### src/rtl/if_fetch_controller.sv
// rtl/if_fetch_controller.sv - instruction-fetch sequencer with one-entry skid buffer
// Drives the PC into a 1-cycle synchronous memory and hands aligned instr/PC/valid to decode.
module if_fetch_controller #(
   parameter int MEM_DEPTH = 256,
   parameter int RESET_PC  = 0
) (
   input  logic        Clk,
   input  logic        Reset,
   input  logic        Stall,
   input  logic        Branch_Taken,
   input  logic [31:0] Branch_Target,
   output logic [31:0] PC_IF,
   input  logic [31:0] Instruction_IF,
   output logic [31:0] Instruction_ID,
   output logic [31:0] PC_ID,
   output logic        Valid_ID
);

   localparam int AW = $clog2(MEM_DEPTH);
   localparam logic [AW-1:0] RESET_PC_W = AW'(RESET_PC);

   logic [AW-1:0] pc_q, pc_d;
   logic          req_valid_q, req_valid_d;
   logic [AW-1:0] req_pc_q, req_pc_d;
   logic          skid_valid_q, skid_valid_d;
   logic [31:0]   skid_instr_q, skid_instr_d;
   logic [AW-1:0] skid_pc_q, skid_pc_d;
   logic [31:0]   id_instr_q, id_instr_d;
   logic [AW-1:0] id_pc_q, id_pc_d;
   logic          id_valid_q, id_valid_d;

   logic unused_target_bits;
   assign unused_target_bits = ^Branch_Target[31:AW];

   always_comb begin
      pc_d         = pc_q;
      req_valid_d  = req_valid_q;
      req_pc_d     = req_pc_q;
      skid_valid_d = skid_valid_q;
      skid_instr_d = skid_instr_q;
      skid_pc_d    = skid_pc_q;
      id_instr_d   = id_instr_q;
      id_pc_d      = id_pc_q;
      id_valid_d   = id_valid_q;

      if (Branch_Taken) begin
         pc_d         = Branch_Target[AW-1:0];
         req_valid_d  = 1'b0;
         skid_valid_d = 1'b0;
         id_valid_d   = 1'b0;
      end else if (Stall) begin
         // Capture the word arriving now; the memory's re-read of the held PC is discarded.
         if (req_valid_q && !skid_valid_q) begin
            skid_valid_d = 1'b1;
            skid_instr_d = Instruction_IF;
            skid_pc_d    = req_pc_q;
         end
         req_valid_d = 1'b0;
      end else begin
         if (skid_valid_q) begin
            id_instr_d   = skid_instr_q;
            id_pc_d      = skid_pc_q;
            id_valid_d   = 1'b1;
            skid_valid_d = 1'b0;
         end else begin
            id_instr_d = Instruction_IF;
            id_pc_d    = req_pc_q;
            id_valid_d = req_valid_q;
         end
         req_pc_d    = pc_q;
         req_valid_d = 1'b1;
         pc_d        = pc_q + AW'(1);
      end
   end

   always_ff @(posedge Clk or posedge Reset) begin
      if (Reset) begin
         pc_q         <= RESET_PC_W;
         req_valid_q  <= 1'b0;
         req_pc_q     <= '0;
         skid_valid_q <= 1'b0;
         skid_instr_q <= '0;
         skid_pc_q    <= '0;
         id_instr_q   <= '0;
         id_pc_q      <= '0;
         id_valid_q   <= 1'b0;
      end else begin
         pc_q         <= pc_d;
         req_valid_q  <= req_valid_d;
         req_pc_q     <= req_pc_d;
         skid_valid_q <= skid_valid_d;
         skid_instr_q <= skid_instr_d;
         skid_pc_q    <= skid_pc_d;
         id_instr_q   <= id_instr_d;
         id_pc_q      <= id_pc_d;
         id_valid_q   <= id_valid_d;
      end
   end

   assign PC_IF          = {{(32-AW){1'b0}}, pc_q};
   assign PC_ID          = {{(32-AW){1'b0}}, id_pc_q};
   assign Instruction_ID = id_instr_q;
   assign Valid_ID       = id_valid_q;

endmodule

### config.mk
export PLATFORM = ihp-sg13g2
export DESIGN_NAME = if_fetch_controller
export DESIGN_NICKNAME = d
export VERILOG_FILES = /design/src/rtl/if_fetch_controller.sv
export SDC_FILE = /design/constraint.sdc
export NUM_CORES = 1
export LEC_CHECK = 0
export ABC_AREA = 1
export BUFFER_PORTS_ARGS = -buffer_cell sg13g2_buf_2
export CAP_MARGIN = 20
export CORE_MARGIN = 20
export CORE_UTILIZATION = 51
export CTS_CLUSTER_DIAMETER = 120
export DETAILED_ROUTE_END_ITERATION = 10
export HOLD_SLACK_MARGIN = 0.02
export PLACE_DENSITY = 0.81
export SYNTH_ARGS = -nofsm -noshare
export SYNTH_HDL_FRONTEND = slang
export SYNTH_SLANG_ARGS = --single-unit
### constraint.sdc
create_clock -name Clk -period 2.8 [get_ports Clk]
set_input_delay 0.56 -clock Clk [delete_from_list [all_inputs] [get_ports Clk]]
set_output_delay 0.56 -clock Clk [all_outputs]
set_load 0.02 [all_outputs]
## Word-level counts from Yosys, hierarchy flattened

Index checks and enable logic that the tools add are counted.

- Register bits: 99
- Bits of input ports: 68
- Word-level logic and storage cells: 30

- Add/subtract/negate cells: 1
- Equal/unequal tests: 2
- Multiplexer cells: 12
- Bitwise operators: 2
- Reductions and logical operators: 4

Operators with widths:

| cell | count |
|---|---|
| 2-to-1 mux 32 bit | 1 |
| 2-to-1 mux 8 bit | 3 |
| adder 8 x 1 -> 8 bit, second input constant | 1 |
| 2-to-1 mux 1 bit | 8 |
| != test 3 x 1 -> 1 bit, second input constant | 1 |
| AND reduction 3 bit | 1 |
| != test 2 x 1 -> 1 bit, second input constant | 1 |
| NOT 1 bit | 2 |
| AND reduction 2 bit | 1 |
| logical AND 1 bit | 1 |
| zero test 1 bit | 1 |

## Depth between registers and ports, before layout

Gate-level depths: netlist of the first run.

- Depth after elaboration: 5
- Mapped depth: 8
- Depth with buffers taken out: 7

## Least setup slack after synthesis of the first run

No wires, ideal clock.

- Path type: input to register
- Start: input port Branch_Taken
- End: register skid_instr_q[22]
- Data arrival time: 1.168 ns
- Path slack: 1.514 ns
- Stages: 7
- Cells stage by stage: buf_8 nor2b_2 buf_8 nand3_1 buf_4 buf_8 mux2_1

- Word-level cells in the longest chain between the ends: 2

Ends and longest elaborated chain:

| element | RTL line | RTL |
|---|---|---|
| start: declaration | 10 | `input logic Branch_Taken,` |
| NOT 1 bit (no source line) | -- |  |
| AND reduction 3 bit (no source line) | -- |  |
| end signal: assignment | 92 | `skid_instr_q <= skid_instr_d;` |
| end: declaration | 26 | `logic [31:0] skid_instr_q, skid_instr_d;` |

Every way passes these cells.
A chain may end at the register's enable or synchronous reset.

## Worst setup path in the final report of the first run

- Start: register skid_valid_q
- End: register id_instr_q[11] (netlist: Instruction_ID[11])

- Word-level cells in the longest chain between the ends: 1

Ends and longest elaborated chain:

| element | RTL line | RTL |
|---|---|---|
| start: declaration | 25 | `logic skid_valid_q, skid_valid_d;` |
| start signal: assignment | 91 | `skid_valid_q <= skid_valid_d;` |
| 2-to-1 mux 32 bit | 60 | `if (skid_valid_q) begin` |
| end signal: assignment | 94 | `id_instr_q <= id_instr_d;` |
| end: declaration | 28 | `logic [31:0] id_instr_q, id_instr_d;` |

Every way passes these cells.

==> key figures, run 1 <==
Final layout
  • N_diodes: 0
  • Final instance area: between 9000 and 10000 um^2
  • Area growth, synth to finish: 15.5%
  • Multi-input logic area: ~2300 um^2
  • Most common cell after layout, fill and taps aside: dfrbpq_1
  • Share of layout cells above drive strength 1: approximately a fifth
  • Non-filler cells, final: around 590
  • Commonest non-fill, non-tap cells in the layout: 99 x dfrbpq_1, 92 x buf_2, 65 x inv_1
  • FILL cells: approximately 770
  • Register area: approximately 4800 um^2
  • Nets: between 600 and 700

Clock tree
  • Post-CTS Setup Bufs: 0
  • Clk sink count: 99
  • CTS Hold Buffers Added: 0
  • CTS max path bufs: 2
  • CTS buffer count: 17
  • CTS resizes: 0
  • Clk Latency, worst-skew pair: approximately 340 ps
  • CTS root buffer: buf_4
  • CTS tree: built
  • H-tree depth: 4
  • Reg clk slew, reported paths: 40 ps

Routing
  • Drt first pass iters: 4
  • Initial drt markers: approximately 170
  • Via Count: between 3000 and 4000
  • DRC viols: 0
  • Vias per std cell: about 5.7
  • Antenna Nets Post-Route: 0
  • WL per Instance: between 20 and 30 um
  • Final wirelength: about 16000 um

Global route
  • Pin count of the biggest net entering global routing: 17
  • Tot GR Track Use: around 7.9%
  • Number of global-route vias before repair: around 3600
  • Initial antenna violation count: 0
  • First-pass GRT wire length: 24900 um
  • GR Overflow Total: 0

Placed design
  • IO buf count: 92
  • Placed cells: roughly 560
  • Pre-CTS setup slack: around 1100 ps
  • DP Area: about 9000 um^2
  • DP Wirelength: ~13000 um
  • Global placer's final weighted congestion: roughly 0.57

Floorplanning
  • IO Count: between 150 and 200
  • Initial Util: roughly 54%
  • Chip width: about 170 um
  • Core box area: ~15000 um^2
  • N_taps: 0
  • Die area: 27800 um^2
  • Row cnt: 32
  • Die Ht: 167 um

Worst setup path
  • Critical Path Max Stage Delay: 260 ps
  • Worst EP required: about 3000 ps
  • Most Frequent Cell on Critical Path: buf_1
  • Crit end category: register
  • Critical Path Start Type: register
  • Crit path kind: reg -> reg
  • Crit path cell chain: inv_1 -> buf_1 -> buf_1 -> buf_1 -> buf_1 -> a21oi_1 -> a22oi_1
  • Worst path slowest cell: dfrbpq_1
  • CP arrival: 1730 ps
  • Critical path fanouts, max: 8

Run
  • Max_cap viols: 0

Synthesis
  • Yosys warnings: 1
  • Yosys cell types: 22
  • Post-synthesis cell area: 8210 um^2
  • Post-synthesis sequential area ratio: 59.1%
  • Mean Syn Cell Area: between 15 and 20 um^2
  • Largest family of logic cells by synthesized area: compound AO/OA/AOI/OAI gates
  • Post-synthesis cell count: 442
  • Simple-Gate Fraction of Synth Area: slightly above 6%
  • Post-synthesis mux area share: around 8.8%
  • FF+latch count, synth: 99
  • XOR/XNOR Fraction of Synth Area: less than 1%
  • Post-synthesis compound-gate area fraction: 12.8%

Outcome
  • Failing checks: fanout limit
  • Outcome: finished with violations

STA
  • Post-layout worst setup margin: 1280 ps
  • Clock skew: 6.04 ps
  • Max Slew Vio Count: 0
  • Pins over their fanout limit: 1
  • Final Setup Violations: 0
  • Fmax: about 0.66 GHz
  • Min Tclk post-route: about 1500 ps
  • Worst slew margin: 89.5%
  • Hold Violations, Final: 0
  • Sum of negative setup slack: 0 ps
  • Crit share post-route: 54.2%
  • Worst-Margin Slew: approximately 260 ps
  • Unrepaired setup endpoints after global routing: no

Power and ir drop
  • Peak VDD IR: between 6 and 7 mV
  • PwrDens: 372 nW/um^2
  • Leakage: ~420 nW

Worst hold path
  • Class of the worst hold path: reg -> reg
[cells in the mapped netlist]
library cell  number  area share, %
buf_1             57            5.0
a21o_1             2           0.31
mux2_1            40            8.8
tielo              1          0.088
o21ai_1            9           0.99
nor3_1             1           0.11
nor2b_2            1           0.15
nor2_1             4           0.35
nor2_2             1           0.13
nor2b_1            4           0.44
inv_2              1          0.088
inv_1             52            3.4
a22oi_1           47            6.2
nand2_1           50            4.4
xnor2_1            3           0.53
buf_4             10            1.8
xor2_1             1           0.18
nand3_1            3           0.33
buf_8              7            2.0
nand4_1            1           0.13
dfrbpq_1          99             59
a21oi_1           48            5.3
[routing by layer]
layer	track usage, %	vias up	wire length (um)
Metal5	0	-	0
Metal1	-	1739	-
Metal2	20.9	1555	8870
Metal4	0.0645	0	351
Metal3	11.7	55	6980
[stage by stage]
stage	utilization, %	power [W]	hold WS [ps]
global placement	59.0	0.00272	275
detailed placement	59.0	0.00275	285
floorplan	-	0.00260	267
global route	62.1	0.00365	308
finish	62.1	0.00352	296
CTS	62.1	0.00354	296
[kinds of logic (layout without fill, tap and decap cells)]
family / count (synthesis) / after routing
DFF: 99 / 99
buffers and inverters: 127 / 224
AOI/OAI and AO/OA: 106 / 106
xor gates and xnor gates: 4 / 4
muxes: 40 / 40
other: 1 / 48
and+or+nand+nor: 65 / 65
[path summary, 6_finish.rpt]
kind	endpoint	startpoint	cells past startpoint	slack, ps
max	Instruction_ID[11]	skid_valid_q	7	1280
min	Instruction_ID[13]	skid_instr_q[13]	2	300
max reg2reg	Instruction_ID[11]	skid_valid_q	7	1280
min reg2reg	Instruction_ID[13]	skid_instr_q[13]	2	300
max in group asynchronous	id_pc_q[0]	Reset	5	1540
min in group asynchronous	Instruction_ID[10]	Reset	2	520
[flip-flops by register name, indices dropped and copies added, names as in the netlist]
| signal | flops |
|---|---|
| Valid_ID | 1 |
| req_pc_q | 8 |
| skid_instr_q | 32 |
| req_valid_q | 1 |
| pc_q | 8 |
| Instruction_ID | 32 |
| skid_valid_q | 1 |
| skid_pc_q | 8 |
| id_pc_q | 8 |
[report_power, final]
| group | internal, W | switching, W | total, W |
|---|---|---|---|
| Combinational | 0.000188 | 0.000240 | 0.000428 |
| Clock | 0.000446 | 0.000351 | 0.000797 |
| Sequential | 0.00221 | 0.0000925 | 0.00230 |
[area by class of cell]
class / count / share of cell area (%)
clock buffers: 17 / 4.13
flip-flops and latches: 99 / 51.2
clock inverters: 13 / 0.747
inverters: 53 / 3.06
tie cells: 48 / 3.68
repair buffers: 141 / 12.6
multi-input cells: 215 / 24.7
[critical path: cells and delay by family (launching register included)]
kind	cells	cell delay, ps
compound gates	2	210
buf+inv	5	930
flops	1	260
(Power assumes the default switching activity.)
==> inputs of run 2 (changes only) <==
--- a/config.mk
+++ b/config.mk
@@ -9,11 +9,11 @@
 export BUFFER_PORTS_ARGS = -buffer_cell sg13g2_buf_2
 export CAP_MARGIN = 20
 export CORE_MARGIN = 20
-export CORE_UTILIZATION = 51
+export CORE_UTILIZATION = 46
 export CTS_CLUSTER_DIAMETER = 120
 export DETAILED_ROUTE_END_ITERATION = 10
 export HOLD_SLACK_MARGIN = 0.02
-export PLACE_DENSITY = 0.81
+export PLACE_DENSITY = 0.77
 export SYNTH_ARGS = -nofsm -noshare
 export SYNTH_HDL_FRONTEND = slang
 export SYNTH_SLANG_ARGS = --single-unit
==> constraint.sdc (replaced) <==
create_clock -name Clk -period 1.25 [get_ports Clk]
set_input_delay 0.25 -clock Clk [delete_from_list [all_inputs] [get_ports Clk]]
set_output_delay 0.25 -clock Clk [all_outputs]
set_load 0.02 [all_outputs]
==> run 2 against run 1 <==
Compared with the run above:
- the flow still finishes with violations (fanout limit)
- utilization is 5.7 points lower
- wire length up 0.61%
- register-to-register slack lost 1200 ps
- hold slack worse by 180 ps
- clock-buffer cell count unchanged
- final cell count increased by 2.4%
- combinational power rose by 130%
- power grew 120%
- maximum frequency rose by 36%
- critical path type unchanged
- largest cell class unchanged
- largest power group unchanged
==> key figures, run 2 (synthesized netlist as in run 1, its figures left out) <==
Outcome
  • Outcome: finished with violations
  • Failing checks: fanout limit

Floorplanning
  • Chip width: between 150 and 200 um
  • Core box area: between 15000 and 20000 um^2
  • Row cnt: 34
  • Initial Util: 48.0%
  • N_taps: 0
  • IO Count: about 170
  • Die area: 30100 um^2
  • Die Ht: between 150 and 200 um

Final layout
  • Final instance area: 9640 um^2
  • N_diodes: 0
  • Nets: roughly 660
  • FILL cells: roughly 900
  • Non-filler cells, final: 600
  • Commonest non-fill, non-tap cells in the layout: 104 x buf_2, 99 x dfrbpq_1, 64 x inv_1
  • Share of layout cells above drive strength 1: 21.5%
  • Most common cell after layout, fill and taps aside: buf_2
  • Area growth, synth to finish: 17.4%

Power and ir drop
  • PwrDens: 821 nW/um^2
  • Sequential Power Share: 65.2%
  • Leakage: 524 nW
  • Sw power: between 0.0015 and 0.002 W
  • Switching Share: between 10% and 20%
  • Clock share of power: 22.5%
  • Cell Int Power: 0.00638 W
  • Comb pwr share: between 10% and 20%
  • Peak VDD IR: between 9 and 10 mV

Worst setup path
  • Reg2Reg Depth: 7
  • Worst EP required: 1460 ps
  • Crit path cell chain: nand2_1 -> nor2b_1 -> nand3_1 -> nand2_1 -> nand3_1 -> nand2_1 -> nand2_1
  • Worst path slowest cell: dfrbpq_1
  • Flop2flop setup slack: approximately 130 ps
  • Worst path top cell family by delay: simple AND/OR/NAND/NOR gates
  • Worst path buffer plus inverter count: 0
  • CP arrival: 1330 ps
  • Crit. path cell count: 7
  • Critical Path Start Type: register
  • Critical Path Max Stage Delay: approximately 240 ps
  • Worst reg2reg path endpoint: pc_q[6]
  • Crit path kind: reg -> reg
  • Crit end category: register
  • Critical path fanouts, max: 5
  • Worst Setup EP: pc_q[6]
  • Worst flop-to-flop path startpoint: pc_q[0]
  • Critical Path Start: pc_q[0]
  • Most Frequent Cell on Critical Path: nand2_1

Routing
  • WL per Instance: about 27 um
  • Initial drt markers: around 170
  • Vias per std cell: 5.76
  • Via Count: 3458
  • Antenna Nets Post-Route: 0
  • Drt first pass iters: 4
  • Final wirelength: ~16000 um
  • DRC viols: 0

Clock tree
  • CTS tree: built
  • Clk Latency, worst-skew pair: between 300 and 400 ps
  • CTS resizes: 0
  • CTS Hold Buffers Added: 0
  • CTS buffer count: 17
  • CTS root buffer: buf_4
  • Clk sink count: 99
  • H-tree depth: 4
  • Reg clk slew, reported paths: 40 ps
  • Post-CTS Setup Bufs: 0
  • CTS max path bufs: 2

Worst hold path
  • Class of the worst hold path: in -> reg

Run
  • Max_cap viols: 0

Placed design
  • DP Area: about 9200 um^2
  • Global placer's final weighted congestion: about 0.57
  • DP Wirelength: approximately 13000 um
  • IO buf count: 92
  • Placed cells: 570

Global route
  • Pin count of the biggest net entering global routing: 17
  • Initial antenna violation count: 0
  • First-pass GRT wire length: approximately 25000 um
  • Tot GR Track Use: 7.41%
  • Number of global-route vias before repair: roughly 3600
  • GR Overflow Total: 0

STA
  • Hold Violations, Final: 0
  • Max Slew Vio Count: 0
  • Clock skew: ~4.5 ps
  • Worst-Margin Slew: 224 ps
  • Worst slew margin: between 90% and 100%
  • Crit share post-route: between 80% and 90%
  • Pins over their fanout limit: 1
  • Min Tclk post-route: around 1100 ps
  • Unrepaired setup endpoints after global routing: no
  • Fmax: ~0.89 GHz
  • Final Setup Violations: 0
  • Sum of negative setup slack: 0 ps
run 2: worst register-to-register path: stages, from the launching register on:
cell and delay [ps]:
dfrbpq_1 240, nand2_1 100, nor2b_1 170, nand3_1 160, nand2_1 90, nand3_1 120, nand2_1 60, nand2_1 60
run 2: per-layer routing:
layer	track usage, %	vias up	routed length [um]
Metal1	-	1773	-
Metal3	11.2	92	7150
Metal5	0	-	2
Metal4	0.0895	2	467
Metal2	19.3	1591	8680
run 2: power groups by stage:
stage	registers (W)	logic (W)	clock network (W)
4_1_cts	0.00516	0.000979	0.00183
2_1_floorplan	0.00526	0.000533	0
3_5_place_dp	0.00520	0.000971	0
5_1_grt	0.00520	0.00107	0.00194
3_3_place_gp	0.00518	0.000946	0
6_report	0.00515	0.000973	0.00178
run 2: area by class of cell:
class	count	area [um^2]	share of cell area, %
sequential	99	4850	50.3
multi-input combinational	215	2340	24.3
timing repair buffer	155	1340	13.9
clock buffer	17	392	4.07
tie	48	348	3.62
inverter	53	296	3.07
clock inverter	13	70.8	0.734
run 2: worst min path at each step:
stage,slack [ps],depth (start not counted),startpoint,to
6_report,120,2,Instruction_IF[9],skid_instr_q[9]
3_5_place_dp,280,2,skid_instr_q[30],Instruction_ID[30]
3_3_place_gp,280,2,skid_instr_q[19],Instruction_ID[19]
2_1_floorplan,270,2,skid_pc_q[0],skid_pc_q[0]
4_1_cts,100,2,Instruction_IF[9],skid_instr_q[9]
5_1_grt,70,2,Instruction_IF[17],skid_instr_q[17]
run 2: metrics by stage:
stage / hold WS [ps] / setup WS [ps] / power (W) / utilization, %
detailed placement: 282 / 112 / 0.00617 / 53.7
global placement: 277 / 134 / 0.00612 / 53.7
floorplan: 267 / 274 / 0.00580 / -
finish: 116 / 131 / 0.00791 / 56.4
global route: 69.1 / 34.7 / 0.00821 / 56.4
CTS: 95.6 / 166 / 0.00796 / 56.4
